**config.mk**
```make
export PLATFORM = ihp-sg13g2
export DESIGN_NAME = alphabet_set_multiplier
export DESIGN_NICKNAME = d
export VERILOG_FILES = /design/src/rtl/alphabet_set_multiplier.sv
export SDC_FILE = /design/constraint.sdc
export NUM_CORES = 1
export LEC_CHECK = 0
export BUFFER_PORTS_ARGS = -buffer_cell sg13g2_buf_2
export CORE_ASPECT_RATIO = 1.4
export CORE_MARGIN = 25
export CORE_UTILIZATION = 56
export CTS_CLUSTER_DIAMETER = 120
export DETAILED_ROUTE_END_ITERATION = 12
export GPL_TIMING_DRIVEN = 0
export HOLD_SLACK_MARGIN = 0.15
export PLACE_DENSITY_LB_ADDON = 0.15
export SYNTH_ARGS = -nofsm -noshare
export SYNTH_HDL_FRONTEND = slang
export SYNTH_SLANG_ARGS = --single-unit
```
**constraint.sdc**
```tcl
create_clock -name clk -period 2.2 [get_ports clk]
set_input_delay 0 -clock clk [delete_from_list [all_inputs] [get_ports clk]]
set_output_delay 0 -clock clk [all_outputs]
set_load 0.05 [all_outputs]
```
**src/rtl/alphabet_set_multiplier.sv**
```systemverilog
// Nibble-serial approximate multiplier: precomputes the {1x,3x,5x,7x} alphabet bank of A,
// then accumulates one shifted bank entry per multiplier nibble using external sel/sl codes.
module alphabet_set_multiplier #(
    parameter int LOG2_WIDTH        = 3,
    parameter int WIDTH             = 2 ** LOG2_WIDTH,
    parameter int LOG2_NIBBLE_WIDTH = 2,
    parameter int NIBBLE_WIDTH      = 2 ** LOG2_NIBBLE_WIDTH,
    parameter int NUM_NIBBLES       = WIDTH / NIBBLE_WIDTH
) (
    input  logic                         clk,
    input  logic                         rst,
    input  logic                         in_valid,
    output logic                         in_ready,
    input  logic [WIDTH-1:0]             multiplicand,
    input  logic [WIDTH-1:0]             multiplier,
    output logic [NIBBLE_WIDTH-1:0]      nibble,
    input  logic [LOG2_NIBBLE_WIDTH-1:0] sel,
    input  logic [LOG2_NIBBLE_WIDTH-1:0] sl,
    output logic                         out_valid,
    input  logic                         out_ready,
    output logic [2*WIDTH-1:0]           product
);

    localparam int BANK_W = WIDTH + 3;
    localparam int PROD_W = 2 * WIDTH;
    localparam int IDX_W  = (NUM_NIBBLES > 1) ? $clog2(NUM_NIBBLES) : 1;
    localparam int SH_W   = LOG2_WIDTH + 2;

    // Handshakes: a transfer happens at a rising edge where valid and ready are both high;
    // valid-side data is held stable until that edge.
    typedef enum logic [1:0] {IDLE, PRECOMP, ACCUM, DONE} state_t;

    state_t              state_q, state_d;
    logic [WIDTH-1:0]    a_q, a_d;
    logic [WIDTH-1:0]    b_q, b_d;
    logic [BANK_W-1:0]   bank_q [4];
    logic [BANK_W-1:0]   bank_d [4];
    logic [PROD_W-1:0]   acc_q, acc_d;
    logic [IDX_W-1:0]    idx_q, idx_d;

    logic [SH_W-1:0]         nib_shift;
    logic [SH_W-1:0]         shamt;
    logic [NIBBLE_WIDTH-1:0] nibble_cur;
    logic [PROD_W-1:0]       bank_ext;
    logic [PROD_W-1:0]       pp;
    logic [BANK_W-1:0]       a_ext;

    always_ff @(posedge clk or posedge rst) begin
        if (rst) begin
            state_q <= IDLE;
            a_q     <= '0;
            b_q     <= '0;
            acc_q   <= '0;
            idx_q   <= '0;
            for (int i = 0; i < 4; i++) bank_q[i] <= '0;
        end else begin
            state_q <= state_d;
            a_q     <= a_d;
            b_q     <= b_d;
            acc_q   <= acc_d;
            idx_q   <= idx_d;
            for (int i = 0; i < 4; i++) bank_q[i] <= bank_d[i];
        end
    end

    // The decoder maps a zero nibble to 1x<<0, so the partial product is forced to zero.
    always_comb begin
        nib_shift  = SH_W'(idx_q) << LOG2_NIBBLE_WIDTH;
        shamt      = SH_W'(sl) + nib_shift;
        nibble_cur = NIBBLE_WIDTH'(b_q >> nib_shift);
        bank_ext   = PROD_W'(bank_q[sel]);
        pp         = (nibble_cur == '0) ? '0 : (bank_ext << shamt);
        a_ext      = BANK_W'(a_q);
    end

    always_comb begin
        state_d = state_q;
        a_d     = a_q;
        b_d     = b_q;
        acc_d   = acc_q;
        idx_d   = idx_q;
        for (int i = 0; i < 4; i++) bank_d[i] = bank_q[i];
        case (state_q)
            IDLE: begin
                if (in_valid) begin
                    a_d     = multiplicand;
                    b_d     = multiplier;
                    acc_d   = '0;
                    idx_d   = '0;
                    state_d = PRECOMP;
                end
            end
            PRECOMP: begin
                bank_d[0] = a_ext;
                bank_d[1] = (a_ext << 1) + a_ext;
                bank_d[2] = (a_ext << 2) + a_ext;
                bank_d[3] = (a_ext << 3) - a_ext;
                state_d   = ACCUM;
            end
            ACCUM: begin
                acc_d = acc_q + pp;
                if (idx_q == IDX_W'(NUM_NIBBLES - 1)) begin
                    idx_d   = '0;
                    state_d = DONE;
                end else begin
                    idx_d = idx_q + IDX_W'(1);
                end
            end
            DONE: begin
                if (out_ready) state_d = IDLE;
            end
            default: state_d = IDLE;
        endcase
    end

    always_comb begin
        in_ready  = (state_q == IDLE) && !rst;
        out_valid = (state_q == DONE);
        product   = (state_q == DONE) ? acc_q : '0;
        nibble    = (state_q == ACCUM) ? nibble_cur : '0;
    end

endmodule
```
==> flow_summary.yaml, run 1 <==
floorplanning:
  ioPinCount: 46
  rows: 41
  die_area_sq_um: 34400
  coreArea_sq_um: 17600
  start_util: 0.580
  tap_cells: 0
  die_w_microns: 164
  die_y_microns: 210
timing:
  rsz0062_at_grt: "yes"
  maxSlewHeadroom: 0.883
  setup_ws_ns: -0.0620
  slew_violations: 0
  min_period_ns: 2.26
  max_slew.worst_pin.slew_ns: 0.292
  max_freq_ghz: 0.442
  hold_violations: 0
  drv_fanout: 1
  setup_viol: 3
  period_share: 1.03
  skew_ns: 0.00997
global_routing:
  first_global_vias: 5519
  antenna_found_initial: 0
  grt_overflow: 0
  grt_usage: 0.0930
  grt_max_degree: 17
  grt_pass1_wl_microns: 36600
clock_tree:
  insertion_delay_ns: 0.30
  cts_buffer_depth: 2
  numCtsBuffers: 17
  cts_tree: "done"
  cts_htree_levels: 4
  clk_pin_slew_worst_paths_ns: 0.03
  root_buffer: "buf_8"
  cts_sinks: 70
routing:
  first_pass_iters: 5
  drtAntennaViolNets: 0
  vias: 5883
  drtIter0Drc: 465
  via_per_inst: 6.82
  avgRoutedWirePerCell_microns: 28.0
  drc: 0
  finalWirelength_microns: 24200
synth:
  yosys_warnings: 1
  ys_ff_latch: 70
  synth_area_sq_um: 10200
  synth_nets: 707
  yosys.cell_types.count: 41
  syn_avg_cell_area_sq_um: 14.9
  yosysSeqAreaShare: 0.337
  syn_inst: 683
  ys_dominant_reg_cell: "dfrbpq_1"
job:
  drv_cap: 0
power_and_ir_drop:
  power_density_nw_per_um2: 680
  clkPwrFrac: 0.184
  ir_drop_mv: 11.2
  p_seq_frac: 0.336
  switching_share: 0.369
  p_switching_mw: 3.15
  internal-power_mw: 5.39
  p_leak_nw: 412
  power_frac_comb: 0.479
layout:
  final_cell_mix: "buf_1 (115), o21ai_1 (83), nand2_1 (76)"
  n_antenna_cell: 0
  layout.nets: 879
  layout_commonest_cell: "buf_1"
  fin_area_sq_um: 12600
  layout-area-overhead-vs-synth_pct: 23.4
  fin_cells: 863
  drive_gt1_frac: 0.177
setup_path:
  endpoint_kind: "flip-flop"
  start_kind: "flip-flop"
  reg2regPathDepth: 14
  crit_type: "reg2reg"
  critical_path_peak_fanout: 4
  worstPathArrival_ns: 2.44
  crit_required_ns: 2.37
placement:
  portBuffers: 43
  place_hpwl_microns: 18200
  gp_routability_congestion: 0.498
  placed_area_sq_um: 11000
  dp.cells: 782
run_status:
  violations: "max-fanout violations, negative setup slack"
  status: "finished with violations"
hold_path:
  hp-class: "in2reg"
  hold_depth: 3
-- metrics by stage --
stage	hold WS, ns	util	setup slack [ns]	power (mW)	TNS, ns
floorplan	0.0737	-	0.159	5.60	0
global placement	0.148	0.602	-0.159	6.34	-0.349
detailed placement	0.154	0.625	-0.417	6.61	-1.99
CTS	0.199	0.697	-0.00114	8.29	-0.00114
global route	0.201	0.715	-0.209	9.05	-0.867
finish	0.220	0.715	-0.0620	8.54	-0.177
-- power by group through the flow --
stage | combinational (mW) | sequential [mW] | clock [mW]
5_1_grt | 4.49 | 2.92 | 1.64
3_5_place_dp | 3.78 | 2.83 | 0
2_1_floorplan | 2.89 | 2.72 | 0
3_3_place_gp | 3.52 | 2.82 | 0
6_report | 4.10 | 2.87 | 1.58
4_1_cts | 3.89 | 2.82 | 1.58
-- worst max-delay path: stages (launching register included) --
cell	delay (ns)
dfrbpq_1	0.24
mux4_1	0.22
mux4_1	0.22
a22oi_1	0.12
nand2b_2	0.15
nor3_2	0.14
nand2b_1	0.10
a221oi_1	0.04
buf_2	0.11
nor4_2	0.20
nor3_2	0.06
o21ai_1	0.15
nand3_1	0.16
mux2_1	0.17
nand3_1	0.06
-- state kept, by name (all words and copies together), names as in the netlist --
signal / flops
bank_q: 35
acc_q: 16
a_q: 8
b_q: 8
state_q: 2
idx_q: 1
-- cells in the mapped netlist, types with 8 or more instances --
library cell  instances  area [sq um]
nor3_1               17           154
nor2b_1               9          81.6
xor2_1                8           116
nand2b_1             14           127
nor2_1               45           327
mux4_1               19           724
o21ai_1              83           753
a221oi_1             10           145
dfrbpq_1             70          3430
a21o_1               14           178
a22oi_1              28           304
xnor2_1              31           450
buf_8                 8           189
buf_1                37           269
inv_1                29           158
nand2_1              76           552
a21oi_1              46           417
nand3_1              16           145
mux2_1               31           562
and2_1               28           254
-- layout make-up --
cell class / instances / area [sq um]
multi-input cells: 525 / 6040
fillers: 800 / 5000
flip-flops and latches: 70 / 3470
repair buffers: 153 / 1410
clock buffers: 17 / 749
plain buffers: 55 / 650
inverters: 33 / 191
clock inverters: 10 / 54.4
-- routing by layer --
metal | vias to the layer above | global-route usage | wire [microns]
Metal3 | 329 | 0.116 | 8270
Metal5 | - | 0 | 0
Metal4 | 0 | 0.0157 | 2620
Metal2 | 2733 | 0.255 | 13300
Metal1 | 2821 | - | -
-- path summary, 6_finish.rpt --
path / start / end / slack, ns
setup / recovery: bank_q[5] / acc_q[15] / -0.06
hold / removal: out_ready / state_q[1] / 0.22
setup reg to reg: bank_q[5] / acc_q[15] / -0.06
hold reg to reg: bank_q[30] / bank_q[30] / 0.29
max in group asynchronous: rst / bank_q[15] / 0.80
min in group asynchronous: rst / bank_q[4] / 0.53
-- logic make-up (layout without fill, tap and decap cells) --
| kind of cell | after synthesis | after routing | share of synthesized area |
|---|---|---|---|
| and+or+nand+nor | 250 | 250 | 0.216 |
| xor gates and xnor gates | 39 | 39 | 0.0556 |
| DFF | 70 | 70 | 0.337 |
| AOI/OAI and AO/OA | 182 | 182 | 0.178 |
| buffers and inverters | 88 | 268 | 0.0795 |
| muxes | 54 | 54 | 0.134 |
-- timing repair --
item                                   CTS  global route
gates resized for setup                 13            40
hold buffers                            19             0
setup endpoints to repair                6             6
setup buffers                           10            25
endpoints found under the hold margin   28             0
pin swaps                               12            37
No activity file was read; power rests on OpenSTA's default activity.
==> run 2, diff against run 1 <==
CORE_ASPECT_RATIO = 2   (was 1.4)
==> flow_summary.yaml, run 2 (synthesis gave the netlist of run 1 again) <==
timing:
  whs_ns: 0.212
  drv_fanout: 1
  setup_viol: 2
  setup_ws_ns: -0.0468
  slew_violations: 0
  max_freq_ghz: 0.445
  rsz0062_at_grt: "yes"
  max_slew.worst_pin.slew_ns: 0.308
  min_period_ns: 2.25
  maxSlewHeadroom: 0.877
  hold_violations: 0
  period_share: 1.02
  skew_ns: 0.00570
clock_tree:
  numCtsBuffers: 17
  cts_buffer_depth: 2
  insertion_delay_ns: 0.30
  cts_htree_levels: 4
  cts_tree: "done"
  cts_sinks: 70
  root_buffer: "buf_8"
  clk_pin_slew_worst_paths_ns: 0.03
floorplanning:
  ioPinCount: 46
  start_util: 0.570
  die_area_sq_um: 35000
  tap_cells: 0
  die_y_microns: 241
  die_w_microns: 145
  rows: 50
  coreArea_sq_um: 17900
power_and_ir_drop:
  p_leak_nw: 425
  power_density_nw_per_um2: 682
  ir_drop_mv: 11.7
  finalPower_mw: 8.60
layout:
  reg_top3: "bank_q: 35 flops, acc_q: 16 flops"
  final_cell_mix: "buf_1 (119), o21ai_1 (83), nand2_1 (76)"
  drive_gt1_frac: 0.174
  layout.nets: 886
  layout-area-overhead-vs-synth_pct: 23.8
  largest_reg_flops: 35
  fillers: 850
  n_antenna_cell: 0
  layout_commonest_cell: "buf_1"
  regMostFlops: "bank_q"
routing:
  drtAntennaViolNets: 0
  drtIter0Drc: 521
  avgRoutedWirePerCell_microns: 28.6
  via_per_inst: 6.94
  finalWirelength_microns: 24900
  vias: 6036
  first_pass_iters: 5
  drc: 0
run_status:
  violations: "max-fanout violations, negative setup slack"
  status: "finished with violations"
global_routing:
  grt_overflow: 0
  grt_max_degree: 17
  grt_pass1_wl_microns: 37400
  first_global_vias: 5369
  antenna_found_initial: 0
  grt_usage: 0.0957
setup_path:
  worstPathArrival_ns: 2.41
  crit_path_start: "bank_q[36]"
  crit_required_ns: 2.36
  endpoint_kind: "flip-flop"
  r2r-end: "acc_q[14]"
  ff2ff_setup_slack_ns: -0.05
  reg2regPathDepth: 15
  r2r_start: "bank_q[36]"
  critical_path_peak_fanout: 4
  crit_type: "reg2reg"
  start_kind: "flip-flop"
  crit_end: "acc_q[14]"
placement:
  gp_routability_congestion: 0.474
  portBuffers: 43
  place_hpwl_microns: 19500
job:
  drv_cap: 0
hold_path:
  hp-class: "in2reg"
[run 2: changes by cell type in the layout (fill, tap and decap cells not counted), moves of 2 or more]
cell / delta
a21oi_2: +2
dfrbpq_2: -6
buf_1: +4
a21oi_1: -2
dfrbpq_1: +6
buf_2: +4
[run 2: stage by stage]
| stage | instance area [sq um] | std cells | worst slack [ns] | setup TNS [ns] | util |
|---|---|---|---|---|---|
| floorplan | 10200 | 683 | 0.159 | 0 | - |
| global placement | 10600 | 726 | -0.186 | -0.612 | 0.592 |
| detailed placement | 11000 | 782 | -0.474 | -2.17 | 0.614 |
| CTS | 12200 | 837 | -0.0437 | -0.0437 | 0.684 |
| global route | 12600 | 870 | -0.201 | -0.951 | 0.705 |
| finish | 12600 | 870 | -0.0468 | -0.0681 | 0.705 |
[run 2: final cells by class]
type | instances | area (sq um) | area share
timing repair buffer | 161 | 1460 | 0.116
clock buffer | 17 | 749 | 0.0595
inverter | 33 | 191 | 0.0151
multi-input combinational | 525 | 6050 | 0.480
sequential | 70 | 3460 | 0.274
clock inverter | 10 | 54.4 | 0.00432
buffer | 54 | 640 | 0.0508
[run 2: worst min-delay path by stage]
stage,start,end,slack [ns],depth (start not counted)
2_1_floorplan,out_ready,state_q[1],0.07,1
5_1_grt,out_ready,state_q[1],0.21,3
3_5_place_dp,out_ready,state_q[1],0.15,2
3_3_place_gp,out_ready,state_q[1],0.15,2
4_1_cts,out_ready,state_q[1],0.20,3
6_report,out_ready,state_q[1],0.21,3
[run 2: power breakdown]
part / total, mW / switching, mW / internal, mW
Sequential: 2.87 / 0.336 / 2.54
Clock: 1.58 / 0.478 / 1.10
Combinational: 4.15 / 2.39 / 1.76
[run 2: routing by layer]
metal   part of all wire  vias up  global-route usage  routed length (microns)
Metal3              0.30      393              0.0997                     7580
Metal4              0.15        4              0.0222                     3630
Metal1                 -     2840                   -                        -
Metal2              0.55     2799               0.287                    13700
Metal5           0.00048        -                   0                       12
[run 2: timing repair]
item | CTS | global route
hold buffers | 18 | 0
endpoints found under the setup margin | 6 | 6
gates resized for setup | 12 | 35
pin swaps | 8 | 33
setup buffers | 11 | 33
cloned | 0 | 0
hold endpoints to repair | 25 | 0
[run 2: worst max-delay path, cell delays in order (launching register included)]
cell and delay, ns:
dfrbpq_1 0.22, mux4_1 0.20, mux4_1 0.19, a22oi_1 0.14, nand2b_2 0.18, nor3_2 0.13
nand2b_1 0.09, a221oi_1 0.04, buf_2 0.11, nor4_2 0.20, nor3_2 0.06, o21ai_1 0.13
buf_1 0.11, xnor2_1 0.11, a21oi_2 0.08, o21ai_1 0.11
==> run 3, diff against run 2 <==
CORE_UTILIZATION = 57   (was 56)
CTS_BUF_LIST = sg13g2_buf_8   (was default)
==> flow_summary.yaml, run 3 (synthesis gave the netlist of run 1 again) <==
run_status:
  status: "finished with violations"
  violations: "max-fanout violations, negative setup slack"
timing:
  maxSlewHeadroom: 0.878
  min_period_ns: 2.24
  max_freq_ghz: 0.446
  rsz0062_at_grt: "yes"
  max_slew.worst_pin.slew_ns: 0.305
  setup_ws_ns: -0.0433
  skew_ns: 0.00548
  drv_fanout: 1
  slew_violations: 0
  hold_violations: 0
  period_share: 1.02
  setup_viol: 4
global_routing:
  grt_overflow: 0
  grt_usage: 0.0949
  grt_use_metal4: 0.0212
  antenna_found_initial: 0
  grt_max_degree: 17
  grt_busiest_layer: "Metal2"
  grt_pass1_wl_microns: 37200
  groute.layer.metal3.usage: 0.0997
  first_global_vias: 5317
  grt_util_metal2: 0.284
layout:
  layout-area-overhead-vs-synth_pct: 20.2
  reg_top3: "bank_q: 35 flops, acc_q: 16 flops"
  regMostFlops: "bank_q"
  n_antenna_cell: 0
  final_cell_mix: "buf_1 (118), o21ai_1 (83), nand2_1 (76)"
  fin_area_sq_um: 12200
  utilization: 0.706
  largest_reg_flops: 35
  layout.nets: 886
  layout_commonest_cell: "buf_1"
  drive_gt1_frac: 0.176
routing:
  via_per_inst: 6.88
  finalWirelength_microns: 24500
  avgRoutedWirePerCell_microns: 28.2
  vias: 5985
  drtAntennaViolNets: 0
  drtIter0Drc: 533
  drc: 0
  first_pass_iters: 4
setup_path:
  critPathBufInv: 3
  critical_path_peak_fanout: 4
  cp_slowest_stage_delay_ns: 0.21
  start_kind: "flip-flop"
  worstPathArrival_ns: 2.36
  crit_required_ns: 2.31
  endpoint_kind: "flip-flop"
  crit_family: "compound AO/OA/AOI/OAI gates"
  path_cells: "buf_1 > mux4_1 > mux4_1 > a22oi_1 > buf_1 > nor2b_1 > nor3_2 > nand3b_1 > buf_4 > a221oi_1 > nor4_2 > a221oi_1 > nand2b_1 > xnor2_1 > o21ai_1 > a21o_1"
  crit_type: "reg2reg"
  critPathSlowestCell: "dfrbpq_2"
floorplanning:
  rows: 49
  tap_cells: 0
  coreArea_sq_um: 17300
  start_util: 0.587
  ioPinCount: 46
  die_area_sq_um: 34500
  die_y_microns: 239
  die_w_microns: 145
clock_tree:
  cts_sinks: 70
  numCtsBuffers: 17
  clk_pin_slew_worst_paths_ns: 0.03
  cts_htree_levels: 4
  cts_tree: "done"
  insertion_delay_ns: 0.23
  root_buffer: "buf_8"
  cts_buffer_depth: 2
hold_path:
  hp-class: "in2async"
placement:
  gp_routability_congestion: 0.478
  place_hpwl_microns: 19300
  portBuffers: 43
  placed_area_sq_um: 11000
job:
  drv_cap: 0
power_and_ir_drop:
  power_density_nw_per_um2: 648
  ir_drop_mv: 9.34
  p_leak_nw: 402
-- run 3: cell count changes in the layout (fill, tap and decap cells not counted), moves of 2 or more --
cell / delta
a21oi_1: +2
a21oi_2: -2
buf_16: -16
buf_8: +15
dfrbpq_1: -4
dfrbpq_2: +4
-- run 3: layer usage --
layer   share of wire  up-vias  wire, microns
Metal1              -     2845              -
Metal4           0.13        2           3170
Metal3           0.30      379           7390
Metal5        0.00020        -              5
Metal2           0.57     2759          13900
-- run 3: cell type report --
class                   count  area [sq um]
plain buffers              54           633
clock buffers              17           401
clock inverters            10          54.4
fillers                   833          5100
inverters                  33           191
multi-input cells         525          6030
flip-flops and latches     70          3460
repair buffers            161          1460
-- run 3: worst min-delay path: stages --
cell and delay [ns]:
buf_2 0.06, inv_1 0.08, buf_1 0.15
-- run 3: repair_timing --
item | 4_1_cts | 5_1_grt
hold endpoints to repair | 24 | 0
cloned | 0 | 0
pin swaps | 13 | 33
setup endpoints to repair | 6 | 6
setup buffers | 13 | 32
resized for setup | 22 | 29
hold buffers | 18 | 0
-- run 3: final timing paths --
check | from | to | slack [ns] | cells after the start
worst max-delay path | bank_q[13] | acc_q[12] | -0.04 | 16
worst min-delay path | rst | state_q[0] | 0.19 | 3
worst max register to register | bank_q[13] | acc_q[12] | -0.04 | 16
worst min register to register | bank_q[19] | bank_q[19] | 0.29 | 2
max in group asynchronous | rst | bank_q[2] | 1.23 | 6
min in group clk | rst | in_ready | 0.22 | 3
-- run 3: power breakdown --
| part | total, mW | switching, mW | internal, mW |
|---|---|---|---|
| Sequential | 2.89 | 0.340 | 2.55 |
| Clock | 0.943 | 0.368 | 0.575 |
| Combinational | 4.11 | 2.36 | 1.75 |
-- run 3: per-stage QoR --
step | hold slack, ns | instances | total power, mW | setup WS, ns | setup TNS, ns
after global placement | 0.150 | 726 | 6.36 | -0.176 | -0.624
after global routing | 0.196 | 870 | 8.41 | -0.166 | -0.785
after CTS | 0.176 | 840 | 7.69 | 0.00261 | 0
after floorplan | 0.0737 | 683 | 5.60 | 0.159 | 0
final | 0.193 | 870 | 7.93 | -0.0433 | -0.139
after detailed placement | 0.156 | 782 | 6.63 | -0.477 | -2.25
